===== config.mk =====
export PLATFORM = asap7
export DESIGN_NAME = hazard_stall_ctl_flat
export DESIGN_NICKNAME = d
export VERILOG_FILES = /design/src/rtl/hazard_stall_ctl_if.sv /design/src/rtl/hazard_stall_ctl.sv /design/src/flat_wrapper.sv
export SDC_FILE = /design/constraint.sdc
export NUM_CORES = 1
export LEC_CHECK = 0
export BUFFER_PORTS_ARGS = -buffer_cell BUFx4_ASAP7_75t_R
export CORE_MARGIN = 1
export CORE_UTILIZATION = 40
export CORNER = TC
export CTS_BUF_LIST = BUFx4_ASAP7_75t_R BUFx8_ASAP7_75t_R BUFx16f_ASAP7_75t_R
export CTS_CLUSTER_SIZE = 10
export DETAILED_ROUTE_END_ITERATION = 7
export PLACE_DENSITY_LB_ADDON = 0.1
export SYNTH_ARGS = -nofsm -noshare
export SYNTH_HDL_FRONTEND = slang
export SYNTH_SLANG_ARGS = --single-unit
export TNS_END_PERCENT = 10

===== constraint.sdc =====
# times in ps, capacitances in fF
create_clock -name clock -period 375 [get_ports clock]
set_input_delay 75 -clock clock [delete_from_list [all_inputs] [get_ports clock]]
set_output_delay 75 -clock clock [all_outputs]
set_load 10 [all_outputs]

===== src/rtl/hazard_stall_ctl_if.sv =====
// Pipeline-control bundle between the decode-side hazard controller and the core.
// Master drives instruction/handshake inputs; slave (the controller) drives pipeline controls.
interface hazard_stall_ctl_if;
  logic [31:0] instruction_fd;
  logic [31:0] instruction_de;
  logic        mem_read_de;
  logic        branch_taken_de;
  logic        mem_req_em;
  logic        mem_ack;
  logic        pc_write;
  logic        fd_write;
  logic        fd_flush;
  logic        stall_ctl;
  logic        freeze;
  logic        mem_timeout;
  logic [15:0] loaduse_cnt;
  logic [15:0] flush_cnt;
  logic [15:0] memwait_cnt;

  modport master (
    output instruction_fd, instruction_de, mem_read_de, branch_taken_de, mem_req_em, mem_ack,
    input  pc_write, fd_write, fd_flush, stall_ctl, freeze, mem_timeout,
    input  loaduse_cnt, flush_cnt, memwait_cnt
  );

  modport slave (
    input  instruction_fd, instruction_de, mem_read_de, branch_taken_de, mem_req_em, mem_ack,
    output pc_write, fd_write, fd_flush, stall_ctl, freeze, mem_timeout,
    output loaduse_cnt, flush_cnt, memwait_cnt
  );
endinterface


===== src/rtl/hazard_stall_ctl.sv =====
// Hazard/stall sequencer for the 5-stage MIPS pipeline: load-use bubbles, multi-cycle branch flush, memory-wait freeze.
// Optional event counters are built only when HAZARD_STALL_STATS_EN is defined.
module hazard_stall_ctl #(
  parameter int FLUSH_CYCLES = 1,
  parameter int MEM_TIMEOUT  = 15
) (
  input logic               clock,
  input logic               reset,
  hazard_stall_ctl_if.slave bus
);

  typedef enum logic [1:0] {
    ST_RUN     = 2'd0,
    ST_FLUSH   = 2'd1,
    ST_MEMWAIT = 2'd2
  } state_t;

  localparam logic [2:0] FLUSH_RELOAD = 3'(FLUSH_CYCLES - 1);
  localparam logic [7:0] TIMEOUT_LIM  = 8'(MEM_TIMEOUT);

  state_t     r_state;
  logic [2:0] r_fcnt;
  logic [7:0] r_wcnt;
  logic       r_timeout;

  logic [5:0] w_op_fd;
  logic [4:0] w_rs_fd;
  logic [4:0] w_rt_fd;
  logic [4:0] w_rt_de;
  logic       w_uses_rt;
  logic       w_hazard;
  logic       w_mem_stall;
  logic       w_do_freeze;
  logic       w_do_flush;
  logic       w_do_loaduse;
  logic       w_flush_cont;
  logic [7:0] w_wcnt_nxt;
  logic       w_unused_bits;

  assign w_op_fd     = bus.instruction_fd[31:26];
  assign w_rs_fd     = bus.instruction_fd[25:21];
  assign w_rt_fd     = bus.instruction_fd[20:16];
  assign w_rt_de     = bus.instruction_de[20:16];
  assign w_mem_stall = bus.mem_req_em & ~bus.mem_ack;
  assign w_unused_bits = ^{bus.instruction_fd[15:0], bus.instruction_de[31:21], bus.instruction_de[15:0]};

  // R-type, beq, bne and sw read rt as a source register
  always_comb begin
    case (w_op_fd)
      6'h00, 6'h04, 6'h05, 6'h2B: w_uses_rt = 1'b1;
      default:                    w_uses_rt = 1'b0;
    endcase
  end

  assign w_hazard = bus.mem_read_de && (w_rt_de != 5'd0) &&
                    ((w_rt_de == w_rs_fd) || (w_uses_rt && (w_rt_de == w_rt_fd)));

  // Classify the cycle: memory wait beats branch flush beats load-use
  always_comb begin
    w_do_freeze  = 1'b0;
    w_do_flush   = 1'b0;
    w_do_loaduse = 1'b0;
    case (r_state)
      ST_RUN: begin
        if (w_mem_stall) begin
          w_do_freeze = 1'b1;
        end else if (bus.branch_taken_de) begin
          w_do_flush = 1'b1;
        end else begin
          w_do_loaduse = w_hazard;
        end
      end
      ST_FLUSH: begin
        if (w_mem_stall) begin
          w_do_freeze = 1'b1;
        end else begin
          w_do_flush = 1'b1;
        end
      end
      ST_MEMWAIT: begin
        if (!bus.mem_ack) begin
          w_do_freeze = 1'b1;
        end else if ((r_fcnt != 3'd0) || bus.branch_taken_de) begin
          w_do_flush = 1'b1;
        end else begin
          w_do_loaduse = w_hazard;
        end
      end
      default: begin
        w_do_freeze  = 1'b0;
        w_do_flush   = 1'b0;
        w_do_loaduse = 1'b0;
      end
    endcase
  end

  // An interrupted flush resumes from its held count instead of restarting
  assign w_flush_cont = (r_state == ST_FLUSH) || ((r_state == ST_MEMWAIT) && (r_fcnt != 3'd0));

  // Wait count after this cycle: first frozen cycle loads 1, later ones saturate at 255
  always_comb begin
    if (r_state == ST_MEMWAIT) begin
      w_wcnt_nxt = (r_wcnt == 8'hFF) ? r_wcnt : (r_wcnt + 8'd1);
    end else begin
      w_wcnt_nxt = 8'd1;
    end
  end

  // Pipeline control outputs, forced to the bubble/flush pattern while in reset
  always_comb begin
    if (reset) begin
      bus.pc_write  = 1'b0;
      bus.fd_write  = 1'b0;
      bus.fd_flush  = 1'b1;
      bus.stall_ctl = 1'b1;
      bus.freeze    = 1'b0;
    end else if (w_do_freeze) begin
      bus.pc_write  = 1'b0;
      bus.fd_write  = 1'b0;
      bus.fd_flush  = 1'b0;
      bus.stall_ctl = 1'b0;
      bus.freeze    = 1'b1;
    end else if (w_do_flush) begin
      bus.pc_write  = 1'b1;
      bus.fd_write  = 1'b0;
      bus.fd_flush  = 1'b1;
      bus.stall_ctl = 1'b1;
      bus.freeze    = 1'b0;
    end else if (w_do_loaduse) begin
      bus.pc_write  = 1'b0;
      bus.fd_write  = 1'b0;
      bus.fd_flush  = 1'b0;
      bus.stall_ctl = 1'b1;
      bus.freeze    = 1'b0;
    end else begin
      bus.pc_write  = 1'b1;
      bus.fd_write  = 1'b1;
      bus.fd_flush  = 1'b0;
      bus.stall_ctl = 1'b0;
      bus.freeze    = 1'b0;
    end
  end

  // Sequencer state, flush/wait counters and sticky timeout flag
  always_ff @(posedge clock or posedge reset) begin
    if (reset) begin
      r_state   <= ST_RUN;
      r_fcnt    <= 3'd0;
      r_wcnt    <= 8'd0;
      r_timeout <= 1'b0;
    end else if (w_do_freeze) begin
      r_state <= ST_MEMWAIT;
      r_wcnt  <= w_wcnt_nxt;
      if (w_wcnt_nxt >= TIMEOUT_LIM) begin
        r_timeout <= 1'b1;
      end
    end else if (w_do_flush) begin
      r_wcnt <= 8'd0;
      if (w_flush_cont) begin
        r_fcnt  <= (r_fcnt == 3'd0) ? 3'd0 : (r_fcnt - 3'd1);
        r_state <= (r_fcnt <= 3'd1) ? ST_RUN : ST_FLUSH;
      end else if (FLUSH_CYCLES > 1) begin
        r_fcnt  <= FLUSH_RELOAD;
        r_state <= ST_FLUSH;
      end else begin
        r_fcnt  <= 3'd0;
        r_state <= ST_RUN;
      end
    end else begin
      r_state <= ST_RUN;
      r_wcnt  <= 8'd0;
    end
  end

  assign bus.mem_timeout = r_timeout;

`ifdef HAZARD_STALL_STATS_EN
  logic [15:0] r_loaduse_cnt;
  logic [15:0] r_flush_cnt;
  logic [15:0] r_memwait_cnt;

  // Saturating event counters
  always_ff @(posedge clock or posedge reset) begin
    if (reset) begin
      r_loaduse_cnt <= 16'd0;
      r_flush_cnt   <= 16'd0;
      r_memwait_cnt <= 16'd0;
    end else begin
      if (w_do_loaduse && (r_loaduse_cnt != 16'hFFFF)) begin
        r_loaduse_cnt <= r_loaduse_cnt + 16'd1;
      end
      if (w_do_flush && (r_flush_cnt != 16'hFFFF)) begin
        r_flush_cnt <= r_flush_cnt + 16'd1;
      end
      if (w_do_freeze && (r_memwait_cnt != 16'hFFFF)) begin
        r_memwait_cnt <= r_memwait_cnt + 16'd1;
      end
    end
  end

  assign bus.loaduse_cnt = r_loaduse_cnt;
  assign bus.flush_cnt   = r_flush_cnt;
  assign bus.memwait_cnt = r_memwait_cnt;
`else
  assign bus.loaduse_cnt = 16'd0;
  assign bus.flush_cnt   = 16'd0;
  assign bus.memwait_cnt = 16'd0;
`endif

endmodule


===== src/flat_wrapper.sv =====
// flat-port wrapper written by rule: the top's interface ports become plain ports
module hazard_stall_ctl_flat 
#(
  parameter int FLUSH_CYCLES = 1,
  parameter int MEM_TIMEOUT  = 15
)
  (clock, reset, bus_instruction_fd, bus_instruction_de, bus_mem_read_de, bus_branch_taken_de, bus_mem_req_em, bus_mem_ack, bus_pc_write, bus_fd_write, bus_fd_flush, bus_stall_ctl, bus_freeze, bus_mem_timeout, bus_loaduse_cnt, bus_flush_cnt, bus_memwait_cnt);
  hazard_stall_ctl_if bus_i ();
  input logic clock;
  input logic reset;
  input wire logic [$bits(bus_i.instruction_fd)-1:0] bus_instruction_fd;
  input wire logic [$bits(bus_i.instruction_de)-1:0] bus_instruction_de;
  input wire logic [$bits(bus_i.mem_read_de)-1:0] bus_mem_read_de;
  input wire logic [$bits(bus_i.branch_taken_de)-1:0] bus_branch_taken_de;
  input wire logic [$bits(bus_i.mem_req_em)-1:0] bus_mem_req_em;
  input wire logic [$bits(bus_i.mem_ack)-1:0] bus_mem_ack;
  output wire logic [$bits(bus_i.pc_write)-1:0] bus_pc_write;
  output wire logic [$bits(bus_i.fd_write)-1:0] bus_fd_write;
  output wire logic [$bits(bus_i.fd_flush)-1:0] bus_fd_flush;
  output wire logic [$bits(bus_i.stall_ctl)-1:0] bus_stall_ctl;
  output wire logic [$bits(bus_i.freeze)-1:0] bus_freeze;
  output wire logic [$bits(bus_i.mem_timeout)-1:0] bus_mem_timeout;
  output wire logic [$bits(bus_i.loaduse_cnt)-1:0] bus_loaduse_cnt;
  output wire logic [$bits(bus_i.flush_cnt)-1:0] bus_flush_cnt;
  output wire logic [$bits(bus_i.memwait_cnt)-1:0] bus_memwait_cnt;
  assign bus_i.instruction_fd = bus_instruction_fd;
  assign bus_i.instruction_de = bus_instruction_de;
  assign bus_i.mem_read_de = bus_mem_read_de;
  assign bus_i.branch_taken_de = bus_branch_taken_de;
  assign bus_i.mem_req_em = bus_mem_req_em;
  assign bus_i.mem_ack = bus_mem_ack;
  assign bus_pc_write = bus_i.pc_write;
  assign bus_fd_write = bus_i.fd_write;
  assign bus_fd_flush = bus_i.fd_flush;
  assign bus_stall_ctl = bus_i.stall_ctl;
  assign bus_freeze = bus_i.freeze;
  assign bus_mem_timeout = bus_i.mem_timeout;
  assign bus_loaduse_cnt = bus_i.loaduse_cnt;
  assign bus_flush_cnt = bus_i.flush_cnt;
  assign bus_memwait_cnt = bus_i.memwait_cnt;
  hazard_stall_ctl #(.FLUSH_CYCLES(FLUSH_CYCLES), .MEM_TIMEOUT(MEM_TIMEOUT)) u_core (.clock(clock), .reset(reset), .bus(bus_i));
endmodule

# Word-level counts from Yosys, hierarchy flattened
# Cells that the tools add are included.
# word_totals
regBits	14
in_bits	70
output_inout_bits	54
# classes
addsub	2
order_cmp	2
eq_ne	8
n_mux	40
bitwise_logic	3
n_reduce_logical	16
# ops
cell	count
1-bit 2-to-1 mux	29
8-bit 2-to-1 mux	3
6-bit by 3-bit equality test with 1-bit output (second input constant)	2
5-bit equality test	2
8-bit by 1-bit adder with 8-bit output (second input constant)	1
8-bit equality test (second input constant)	1
8-bit by 4-bit greater-or-equal comparator with 1-bit output (second input constant)	1
6-bit equality test (second input constant)	1
6-bit zero test	1
2-bit 2-to-1 mux	3
3-bit 2-to-1 mux	2
5-bit nonzero test	1
1-bit logical AND	4
1-bit one-hot mux with 2 select lines	2
2-bit AND reduction	2
4-bit OR reduction	1
3-bit by 1-bit less-or-equal comparator with 1-bit output (second input constant)	1
3-bit zero test	1
1-bit logical OR	3
1-bit one-hot mux with 3 select lines	1
3-bit nonzero test	1
3-bit by 1-bit subtractor with 3-bit output (second input constant)	1
2-bit by 1-bit equality test with 1-bit output (second input constant)	1
2-bit equality test (second input constant)	1
other kinds (4)	5

# Longest topological paths before layout
# Gate-level depths: netlist of the first run.
# logic_depth
word_depth	13
depth_mapped	7
ltp_nobuf	5

# Worst setup path before layout of the first run
# Ideal clock, no wire load.
# synth_path
path_kind	reg2out
from	register u_core.r_fcnt[0]
to	output port bus_fd_write
arrival_ps	306.5
required_ps	300.0
setup_slack_ps	-6.5
stages_incl_launch_ff	8
n_path_buf	2
cell_sequence	DFFASRHQNx1 AND3x1 NAND2x1 AO32x1 BUFx3 OR2x2 BUFx2 AOI211x1
# synth_between
elab_chain_len	9
word_cells_on_any_way	12
classes_between	mux (10); reduce/logical (2)
# synth_lines
element	line_no	source
from (decl)	hazard_stall_ctl.sv:22	logic [2:0] r_fcnt;
from (signal assigned)	hazard_stall_ctl.sv:160	r_fcnt <= (r_fcnt == 3'd0) ? 3'd0 : (r_fcnt - 3'd1);
3-bit nonzero test (*)	hazard_stall_ctl.sv:83	end else if ((r_fcnt != 3'd0) || bus.branch_taken_de) begin
1-bit logical OR (*)	hazard_stall_ctl.sv:83	
1-bit 2-to-1 mux	hazard_stall_ctl.sv:83	
1-bit 2-to-1 mux	hazard_stall_ctl.sv:81	if (!bus.mem_ack) begin
1-bit one-hot mux with 2 select lines	hazard_stall_ctl.sv:63	case (r_state)
1-bit 2-to-1 mux	hazard_stall_ctl.sv:129	end else if (w_do_loaduse) begin
1-bit 2-to-1 mux (*)	hazard_stall_ctl.sv:123	end else if (w_do_flush) begin
1-bit 2-to-1 mux (*)	hazard_stall_ctl.sv:117	end else if (w_do_freeze) begin
1-bit 2-to-1 mux (*)	hazard_stall_ctl.sv:111	if (reset) begin
to (decl)	flat_wrapper.sv:18	output wire logic [$bits(bus_i.fd_write)-1:0] bus_fd_write;
# Every way passes the cells marked *; elsewhere a longest branch is shown, timed or not.

# Worst setup path in the final report of the first run
# layout_path
from	register u_core.r_state[0]
to	output port bus_stall_ctl
# layout_between
elab_chain_len	6
word_cells_on_any_way	11
classes_between	eq/ne (2); mux (7); reduce/logical (2)
# layout_lines
element	line_no	source
from (decl)	hazard_stall_ctl.sv:21	state_t r_state;
from (signal assigned)	hazard_stall_ctl.sv:161	r_state <= (r_fcnt <= 3'd1) ? ST_RUN : ST_FLUSH;
2-bit equality test / 2-bit zero test (equally long branches)	hazard_stall_ctl.sv:63	
1-bit one-hot mux with 2 select lines	hazard_stall_ctl.sv:63	
1-bit 2-to-1 mux	hazard_stall_ctl.sv:129	
1-bit 2-to-1 mux	hazard_stall_ctl.sv:123	
1-bit 2-to-1 mux (*)	hazard_stall_ctl.sv:117	
1-bit 2-to-1 mux (*)	hazard_stall_ctl.sv:111	
to (decl)	flat_wrapper.sv:20	output wire logic [$bits(bus_i.stall_ctl)-1:0] bus_stall_ctl;
# Marks and branches as above.

==> results of run 1 <==
-- how the worst max path moves through the flow --
stage                          to  slack [ps]  cells after the start
CTS                 bus_stall_ctl           5                      6
global placement     bus_pc_write          23                      7
floorplan            bus_fd_write           5                      7
finish              bus_stall_ctl          12                      5
global route        bus_stall_ctl           4                      5
detailed placement   bus_pc_write          20                      7
-- placed cells by master (no fill, tap or decap), drive strengths merged --
cell       count
BUF           41
AND4           2
AND5           4
OAI21          2
AOI21          5
NAND2          7
OR5            2
AND2           5
DFFASRHQN     14
TIEHI         14
AO21           8
XNOR2         10
OR2            4
AO32           1
INV           14
AND3           2
OA22           1
TIELO         48
XOR2           2
NOR2           5
OA21           2
AOI211         2
OR3            4
OA211          5
OR4            2
AOI22          1
-- power breakdown --
group	switching [mW]	leakage, nW	internal (mW)	total [mW]
clock	0.0142	0.597	0.0233	0.0375
combinational	0.0500	12.8	0.0186	0.0686
sequential	0.00106	2.05	0.0270	0.0280
total	0.0653	15.4	0.0689	0.134
-- layer usage --
| metal | up-vias | track usage [%] | routed length [um] |
|---|---|---|---|
| M7 | - | 0 | 0 |
| M2 | 648 | 8.96 | 99 |
| M4 | 35 | 4.34 | 61 |
| M1 | 511 | - | - |
| M5 | 0 | 2.81 | 23 |
| M3 | 107 | 12.4 | 177 |
| M6 | 0 | 0 | 0 |
-- worst register-to-register path: cells and delay by family, from the launching register on --
| kind | cells | stage delay (ps) |
|---|---|---|
| compound gates | 1 | 34 |
| flops | 1 | 78 |
| simple gates | 3 | 137 |
-- cell families after synthesis --
family / Yosys count / synth area share (%)
compound gates: 27 / 16.6
xor+xnor: 12 / 10.4
other cells: 2 / 0.475
buf+inv: 67 / 24.8
simple gates: 37 / 18.8
flops: 14 / 28.8
-- state kept, by name, summed over array words and instances (netlist names) --
| signal | cells |
|---|---|
| u_core.r_state | 2 |
| u_core.r_fcnt | 3 |
| u_core.bus.mem_timeout | 1 |
| u_core.r_wcnt | 8 |
-- metrics by stage --
stage          setup WS (ps)  power, mW  instances  area [um2]
2_1_floorplan           4.54     0.0917        219        21.1
3_3_place_gp            23.2     0.0956        248        21.9
3_5_place_dp            20.3     0.0960        248        21.9
4_1_cts                 4.73      0.134        253        22.5
5_1_grt                 3.72      0.138        255        22.7
6_report                12.4      0.134        255        22.7
-- synth_stat cells (all sizes together), types with 2 or more instances --
| library cell | number |
|---|---|
| NAND2 | 7 |
| AOI211 | 2 |
| OR5 | 2 |
| OA211 | 5 |
| AND2 | 5 |
| AOI21 | 5 |
| XOR2 | 2 |
| AND5 | 4 |
| OR3 | 4 |
| OAI21 | 2 |
| OR2 | 4 |
| INV | 14 |
| OR4 | 2 |
| BUF | 53 |
| NOR2 | 5 |
| AND4 | 2 |
| OA21 | 2 |
| AO21 | 8 |
| AND3 | 2 |
| DFFASRHQN | 14 |
| XNOR2 | 10 |
-- area by class of cell --
cell class	instances	area [um2]
clock buffers	4	0.481
fillers	268	21.1
inverters	14	0.612
multi-input cells	76	8.46
flip-flops and latches	14	5.31
well taps	48	1.40
tie cells	62	2.71
repair buffers	37	3.70
==> summary.json, run 1 <==
{
  "clock_tree": {
    "ctsHoldBuffers": 0,
    "cts.htree.levels": 1,
    "postCtsSetupBuffers": 1,
    "worst_skew_pair.late_latency_ps": 49,
    "clock_pin_slew_of_the_registers_on_the_worst_case_setup_and_hold_paths_ps": 18,
    "postCtsResizedCells": 0,
    "clockRootBuffer": "BUFx4_ASAP7_75t_R",
    "max-clock-path-buffers": 2,
    "tritoncts_clock_tree": "done",
    "tritoncts.num_buffers": 3,
    "tritoncts_num_sinks": 14
  },
  "critical_path": {
    "cp_num_buf_inv": 1,
    "worst_ep_arrival_time_ps": 288,
    "critPathLaunchType": "register",
    "worst_ep_required_time_ps": 300,
    "crit_start": "u_core.r_state[0]$_DFF_PP0_",
    "setup.worst_path.end_class": "output port",
    "worst_r2r_startpoint": "u_core.r_wcnt[0]$_DFF_PP0_",
    "critical_path_cell_sequence": "AND2x2 > AO32x1 > OR2x2 > AO21x1 > BUFx4",
    "worst_path_dominant_cell_family": "flip-flops",
    "worstReg2RegEnd": "u_core.bus.mem_timeout$_DFFE_PP0P_",
    "reg2reg_slack_ps": 122,
    "critPathMaxStageDelay_ps": 84,
    "critical-path-slowest-cell": "DFFASRHQNx1_ASAP7_75t_R",
    "critPathKind": "register to output port",
    "timing.critical_path.fanout_max": 6,
    "worst-r2r-cell-count": 4
  },
  "run": {
    "drv_cap": 0
  },
  "outcome": {
    "status": "completed"
  },
  "timing": {
    "worstMarginPinSlew_ps": 65.3,
    "timing.final.max_slew_violations": 0,
    "max_freq_ghz": 2.76,
    "slew-limit-headroom_pct": 79.6,
    "setup_total_negative_slack_ps": 0,
    "hold_viol_final": 0,
    "setup-violations-final": 0,
    "grt_setup_unrepaired": "no",
    "fin_crit_sh_pct": 96.7,
    "worst_clock_skew_ps": 2.05,
    "fin_crit_period_ps": 363,
    "final.hold.worst_slack_ps": 50.5
  },
  "finish": {
    "area.growth.synth_to_final_pct": 23.0,
    "post-route-util_pct": 51.8,
    "post_route_cells_drive_above_1_share_pct": 33.8,
    "layout.nets": 278,
    "antennaDiodeCount": 0
  },
  "logic_synthesis": {
    "ys_ff_latch": 14,
    "synth_warnings": 1,
    "postSynth.asyncResetShare_pct": 100,
    "synthDominantCellAreaShare_pct": 28.8,
    "synth_top_area_cell": "DFFASRHQNx1_ASAP7_75t_R",
    "synth.yosys.seq_area_share_pct": 28.8,
    "yosys_most_used_dff": "DFFASRHQNx1_ASAP7_75t_R",
    "synthesis.area_um2": 18.4,
    "synth_area_per_cell_um2": 0.116,
    "postSynthCellCount": 159,
    "yosys.cell_types.count": 28,
    "synth_area_leaders": "DFFASRHQNx1_ASAP7_75t_R (29%), BUFx2_ASAP7_75t_R (20%), XNOR2x2_ASAP7_75t_R (8.7%)"
  },
  "min_path": {
    "timing.hold.worst_endpoint": "u_core.r_state[1]$_DFF_PP0_",
    "hold_path.class": "primary input to register",
    "worst_hold_path.num_cells": 2,
    "hold_start": "bus_mem_ack"
  },
  "drt": {
    "drt-wirelength-per-cell_um": 1.42,
    "via_count": 1301,
    "drt-pass1-iter-count": 2,
    "post-route-drc-count": 0,
    "vias_per_cell": 5.10,
    "total_routed_length_um": 361,
    "detail_route.iter0.violations": 40,
    "ant_nets": 0
  },
  "floorplan": {
    "design.portCount": 124,
    "die_h_um": 8.79,
    "floorplan.die_area_um2": 77.2,
    "die_width_um": 8.79,
    "design.core.area_um2": 43.7,
    "rows": 24,
    "initial_core_util_pct": 42.1
  },
  "grt": {
    "grt_usage_pct": 5.83,
    "vias_in_the_first_global_route": 1379,
    "grt_max_degree": 15,
    "grt_remaining_overflow": 0,
    "grt_first_pass_wirelength_um": 576
  },
  "placed_design": {
    "port_buffers": 32,
    "weighted_congestion_reported_at_the_end_of_routability_driven_placement": 0.531,
    "detailed_place_hpwl_um": 321
  },
  "power": {
    "power.density_cell_area_nw_per_um2": 5920,
    "power.static_leakage_nw": 15.4,
    "worst_ir_drop_vdd_mv": 1.38
  }
}
Power figures use the tool's default switching activity.
==> run 2: changes to the inputs <==
==> constraint.sdc (replaced) <==
# times in ps, capacitances in fF
create_clock -name clock -period 370 [get_ports clock]
set_input_delay 74 -clock clock [delete_from_list [all_inputs] [get_ports clock]]
set_output_delay 74 -clock clock [all_outputs]
set_load 10 [all_outputs]
==> summary.json, run 2 (synthesis results as in run 1) <==
{
  "critical_path": {
    "critPathLaunchType": "register",
    "timing.critical_path.fanout_max": 4,
    "critical-path-slowest-cell": "DFFASRHQNx1_ASAP7_75t_R",
    "critical_path_cell_sequence": "AND3x1 > NAND2x1 > AO32x1 > OR2x2 > AO21x1 > BUFx4",
    "worst-r2r-cell-count": 4,
    "critPathKind": "register to output port",
    "setup.worst_path.end_class": "output port",
    "worst_ep_arrival_time_ps": 288,
    "worst_ep_required_time_ps": 296,
    "critPathMaxStageDelay_ps": 68
  },
  "floorplan": {
    "die_h_um": 8.79,
    "design.core.area_um2": 43.7,
    "initial_core_util_pct": 42.1,
    "die_width_um": 8.79,
    "design.portCount": 124,
    "floorplan.die_area_um2": 77.2,
    "rows": 24
  },
  "finish": {
    "post-route-util_pct": 52.6,
    "antennaDiodeCount": 0,
    "layout_top_registers": "u_core.r_wcnt (8), u_core.r_fcnt (3), u_core.r_state (2)",
    "area.growth.synth_to_final_pct": 24.9,
    "layout_commonest_cell": "TIELOx1_ASAP7_75t_R",
    "max_flop_register": "u_core.r_wcnt",
    "post_route_cells_drive_above_1_share_pct": 35.1,
    "largest_register_ffs": 8,
    "layout.nets": 282,
    "most-common-layout-cells": "TIELOx1_ASAP7_75t_R (48), BUFx4_ASAP7_75t_R (35), INVx1_ASAP7_75t_R (14), DFFASRHQNx1_ASAP7_75t_R (14), TIEHIx1_ASAP7_75t_R (14)",
    "fin_cells": 259,
    "final_area_um2": 23.0
  },
  "clock_tree": {
    "tritoncts_clock_tree": "done",
    "worst_skew_pair.late_latency_ps": 49,
    "cts.htree.levels": 1,
    "max-clock-path-buffers": 2,
    "tritoncts_num_sinks": 14,
    "clock_pin_slew_of_the_registers_on_the_worst_case_setup_and_hold_paths_ps": 18,
    "clockRootBuffer": "BUFx4_ASAP7_75t_R",
    "tritoncts.num_buffers": 3
  },
  "placed_design": {
    "port_buffers": 32,
    "weighted_congestion_reported_at_the_end_of_routability_driven_placement": 0.531,
    "detailed_place_hpwl_um": 321,
    "detailedPlace.worstSlack_ps": 17.3,
    "dpl-instance-area_um2": 21.9,
    "post-place-cells": 248
  },
  "power": {
    "power.total_uw": 136,
    "clock_power_share_pct": 28.0,
    "sequential_group_share_of_total_power_pct": 20.9,
    "netSwitchingFraction_pct": 48.6,
    "combinational_fraction_of_design_power_pct": 51.1,
    "power.density_cell_area_nw_per_um2": 5910,
    "worst_ir_drop_vdd_mv": 1.41,
    "power.static_leakage_nw": 16.3,
    "internal_power_uw": 69.8,
    "net-switching-power_uw": 66.1
  },
  "timing": {
    "setup_total_negative_slack_ps": 0,
    "slew-limit-headroom_pct": 83.2,
    "timing.final.max_slew_violations": 0,
    "postLayoutSetupSlackWorst_ps": 7.77,
    "worstMarginPinSlew_ps": 53.7,
    "fin_crit_sh_pct": 97.9,
    "max_freq_ghz": 2.76,
    "setup-violations-final": 0,
    "final.hold.worst_slack_ps": 49.7,
    "worst_clock_skew_ps": 2.15,
    "fin_crit_period_ps": 362,
    "grt_setup_unrepaired": "no",
    "hold_viol_final": 0
  },
  "drt": {
    "via_count": 1316,
    "ant_nets": 0,
    "post-route-drc-count": 0,
    "vias_per_cell": 5.08,
    "drt-wirelength-per-cell_um": 1.39,
    "total_routed_length_um": 361,
    "drt-pass1-iter-count": 2,
    "detail_route.iter0.violations": 36
  },
  "grt": {
    "grt_usage_pct": 5.83,
    "grt_max_degree": 15,
    "grt_remaining_overflow": 0,
    "grt_first_pass_wirelength_um": 576,
    "vias_in_the_first_global_route": 1379
  },
  "outcome": {
    "status": "completed"
  },
  "min_path": {
    "hold_path.class": "primary input to register",
    "worst_hold_path.num_cells": 2
  },
  "run": {
    "drv_cap": 0
  }
}
[run 2: what timing repair did]
| item | CTS | global route |
|---|---|---|
| endpoints found under the setup margin | 3 | 2 |
| setup buffers | 1 | 6 |
| hold buffers | 0 | 0 |
| resized for setup | 0 | 0 |
[run 2: worst max-delay path: cells and delay by family, from the launching register on]
| family | cells | cell delay, ps |
|---|---|---|
| buffers and inverters | 1 | 35 |
| DFF | 1 | 68 |
| and+or+nand+nor | 3 | 76 |
| AOI/OAI and AO/OA | 2 | 59 |
[run 2: layout make-up]
class	instances	area [um2]
fillers	266	20.7
multi-input cells	76	8.46
flip-flops and latches	14	5.31
repair buffers	41	4.05
tie cells	62	2.71
well taps	48	1.40
inverters	14	0.612
clock buffers	4	0.481
[run 2: routing by layer]
layer	part of all wire, %	vias to the layer above	routed length (um)	track usage, %
M7	0	-	0	0
M6	0	0	0	0
M5	6.1	0	22	2.81
M4	17	35	61	4.34
M3	49	108	178	12.4
M2	27	654	98	8.96
M1	-	519	-	-
[run 2: worst paths after layout]
| path | start | endpoint | slack, ps |
|---|---|---|---|
| worst max register to register | u_core.r_wcnt[0]$_DFF_PP0_ | u_core.bus.mem_timeout$_DFFE_PP0P_ | 117 |
| worst min-delay path | bus_mem_ack | u_core.r_state[1]$_DFF_PP0_ | 50 |
| worst max-delay path | u_core.r_fcnt[1]$_DFFE_PP0P_ | bus_stall_ctl | 8 |
| worst min register to register | u_core.r_fcnt[2]$_DFFE_PP0P_ | u_core.r_fcnt[2]$_DFFE_PP0P_ | 59 |
| max in group asynchronous | reset | u_core.r_wcnt[6]$_DFF_PP0_ | 294 |
| min in group asynchronous | reset | u_core.r_wcnt[0]$_DFF_PP0_ | 56 |
[run 2: power groups by stage]
stage	registers, mW	clock network [mW]	logic (mW)
floorplan	0.0292	0	0.0638
global placement	0.0294	0	0.0676
detailed placement	0.0294	0	0.0680
CTS	0.0286	0.0387	0.0680
global route	0.0285	0.0404	0.0714
finish	0.0284	0.0380	0.0695
==> run 3: changes to the inputs <==
--- a/config.mk
+++ b/config.mk
@@ -13,6 +13,7 @@
 export CTS_CLUSTER_SIZE = 10
 export DETAILED_ROUTE_END_ITERATION = 7
 export PLACE_DENSITY_LB_ADDON = 0.1
+export REMOVE_ABC_BUFFERS = 1
 export SYNTH_ARGS = -nofsm -noshare
 export SYNTH_HDL_FRONTEND = slang
 export SYNTH_SLANG_ARGS = --single-unit
==> summary.json, run 3 (synthesis results as in run 1) <==
{
  "outcome": {
    "status": "completed"
  },
  "grt": {
    "grt_remaining_overflow": 0,
    "grt_first_pass_wirelength_um": 581,
    "grt_usage_pct": 5.95,
    "vias_in_the_first_global_route": 1358,
    "grt_max_degree": 15
  },
  "timing": {
    "setup-violations-final": 0,
    "slew-limit-headroom_pct": 82.3,
    "hold_viol_final": 0,
    "worstMarginPinSlew_ps": 56.6,
    "setup_total_negative_slack_ps": 0,
    "grt_setup_unrepaired": "no",
    "fin_crit_period_ps": 362,
    "timing.final.max_slew_violations": 0,
    "max_freq_ghz": 2.76,
    "worst_clock_skew_ps": 2.42,
    "postLayoutSetupSlackWorst_ps": 8.02,
    "fin_crit_sh_pct": 97.8
  },
  "clock_tree": {
    "tritoncts_clock_tree": "done",
    "clockRootBuffer": "BUFx4_ASAP7_75t_R",
    "tritoncts.num_buffers": 3,
    "tritoncts_num_sinks": 14,
    "max-clock-path-buffers": 2,
    "worst_skew_pair.late_latency_ps": 49,
    "ctsHoldBuffers": 0,
    "cts.htree.levels": 1,
    "clock_pin_slew_of_the_registers_on_the_worst_case_setup_and_hold_paths_ps": 18
  },
  "finish": {
    "area.growth.synth_to_final_pct": 23.5,
    "max_flop_register": "u_core.r_wcnt",
    "layout.nets": 279,
    "layout_commonest_cell": "TIELOx1_ASAP7_75t_R",
    "largest_register_ffs": 8,
    "fin_cells": 256,
    "antennaDiodeCount": 0,
    "layout_top_registers": "u_core.r_wcnt (8), u_core.r_fcnt (3), u_core.r_state (2)",
    "most-common-layout-cells": "TIELOx1_ASAP7_75t_R (48), BUFx4_ASAP7_75t_R (35), INVx1_ASAP7_75t_R (14), DFFASRHQNx1_ASAP7_75t_R (14), TIEHIx1_ASAP7_75t_R (14)",
    "post-route-util_pct": 52.0,
    "post_route_cells_drive_above_1_share_pct": 34.1
  },
  "critical_path": {
    "worst-r2r-cell-count": 4,
    "critPathKind": "register to output port",
    "reg2reg_slack_ps": 118,
    "timing.critical_path.fanout_max": 3,
    "worst_ep_arrival_time_ps": 288,
    "setup.worst_path.end_class": "output port",
    "critPathLaunchType": "register",
    "worst_ep_required_time_ps": 296
  },
  "drt": {
    "route.layer.m2.wl_um": 112,
    "total_routed_length_um": 369,
    "via_count": 1328,
    "m4RoutedLength_um": 60,
    "vias_per_cell": 5.19,
    "ant_nets": 0,
    "top_layer_used": "M5",
    "post-route-drc-count": 0,
    "drt-pass1-iter-count": 3,
    "wl_m3_um": 156,
    "detail_route.iter0.violations": 7,
    "drt-wirelength-per-cell_um": 1.44
  },
  "min_path": {
    "worst_hold_path.num_cells": 2,
    "hold_path.class": "primary input to register"
  },
  "floorplan": {
    "initial_core_util_pct": 42.1,
    "floorplan.die_area_um2": 77.2,
    "design.portCount": 124,
    "die_width_um": 8.79,
    "design.core.area_um2": 43.7,
    "die_h_um": 8.79,
    "rows": 24
  },
  "placed_design": {
    "port_buffers": 32,
    "weighted_congestion_reported_at_the_end_of_routability_driven_placement": 0.559,
    "detailed_place_hpwl_um": 317,
    "post-place-cells": 248,
    "detailedPlace.worstSlack_ps": 15.2
  },
  "run": {
    "drv_cap": 0
  },
  "power": {
    "power.static_leakage_nw": 15.7,
    "power.density_cell_area_nw_per_um2": 5970,
    "power.total_uw": 136,
    "worst_ir_drop_vdd_mv": 1.39
  }
}
## run 3: cell type report
class | count | area, um2
Clock buffer | 4 | 0.481
Fill cell | 251 | 21.0
Inverter | 14 | 0.612
Multi-Input combinational cell | 76 | 8.46
Sequential cell | 14 | 5.31
Tap cell | 48 | 1.40
Tie cell | 62 | 2.71
Timing Repair Buffer | 38 | 3.79
## run 3: power by group
group | switching, mW | leakage, nW | internal, mW
clock | 0.0146 | 0.597 | 0.0236
sequential | 0.000999 | 2.05 | 0.0273
combinational | 0.0508 | 13.1 | 0.0185
total | 0.0664 | 15.7 | 0.0695
## run 3: per-layer routing
layer	vias up	GRT usage (%)
M6	0	0
M2	659	9.92
M5	0	4.10
M3	113	10.6
M4	43	5.04
M1	513	-
M7	-	0
## run 3: repair_timing
item / 4_1_cts / 5_1_grt
setup endpoints to repair: 3 / 3
gates resized for setup: 0 / 0
setup buffers: 1 / 3
## run 3: critical path: stages, from the launching register on
cell	delay, ps
DFFASRHQNx1_ASAP7_75t_R	68
AND3x1_ASAP7_75t_R	36
NAND2x1_ASAP7_75t_R	10
AO32x1_ASAP7_75t_R	36
OR2x2_ASAP7_75t_R	29
AO21x1_ASAP7_75t_R	23
BUFx4_ASAP7_75t_R	36
## run 3: path summary, 6_finish.rpt
kind                                                   start                                 end
worst min-delay path                             bus_mem_ack         u_core.r_state[1]$_DFF_PP0_
max in group asynchronous                              reset          u_core.r_wcnt[1]$_DFF_PP0_
worst max-delay path            u_core.r_fcnt[2]$_DFFE_PP0P_                       bus_stall_ctl
min in group asynchronous                              reset          u_core.r_wcnt[6]$_DFF_PP0_
worst min register to register  u_core.r_fcnt[2]$_DFFE_PP0P_        u_core.r_fcnt[2]$_DFFE_PP0P_
worst max register to register    u_core.r_wcnt[0]$_DFF_PP0_  u_core.bus.mem_timeout$_DFFE_PP0P_
## run 3: through the flow
step                      area [um2]  hold slack, ps
after global routing            22.8            50.7
after floorplan                 17.1            56.9
after detailed placement        21.9            60.4
after global placement          21.9            58.7
final                           22.8            51.3
after CTS                       22.5            50.3
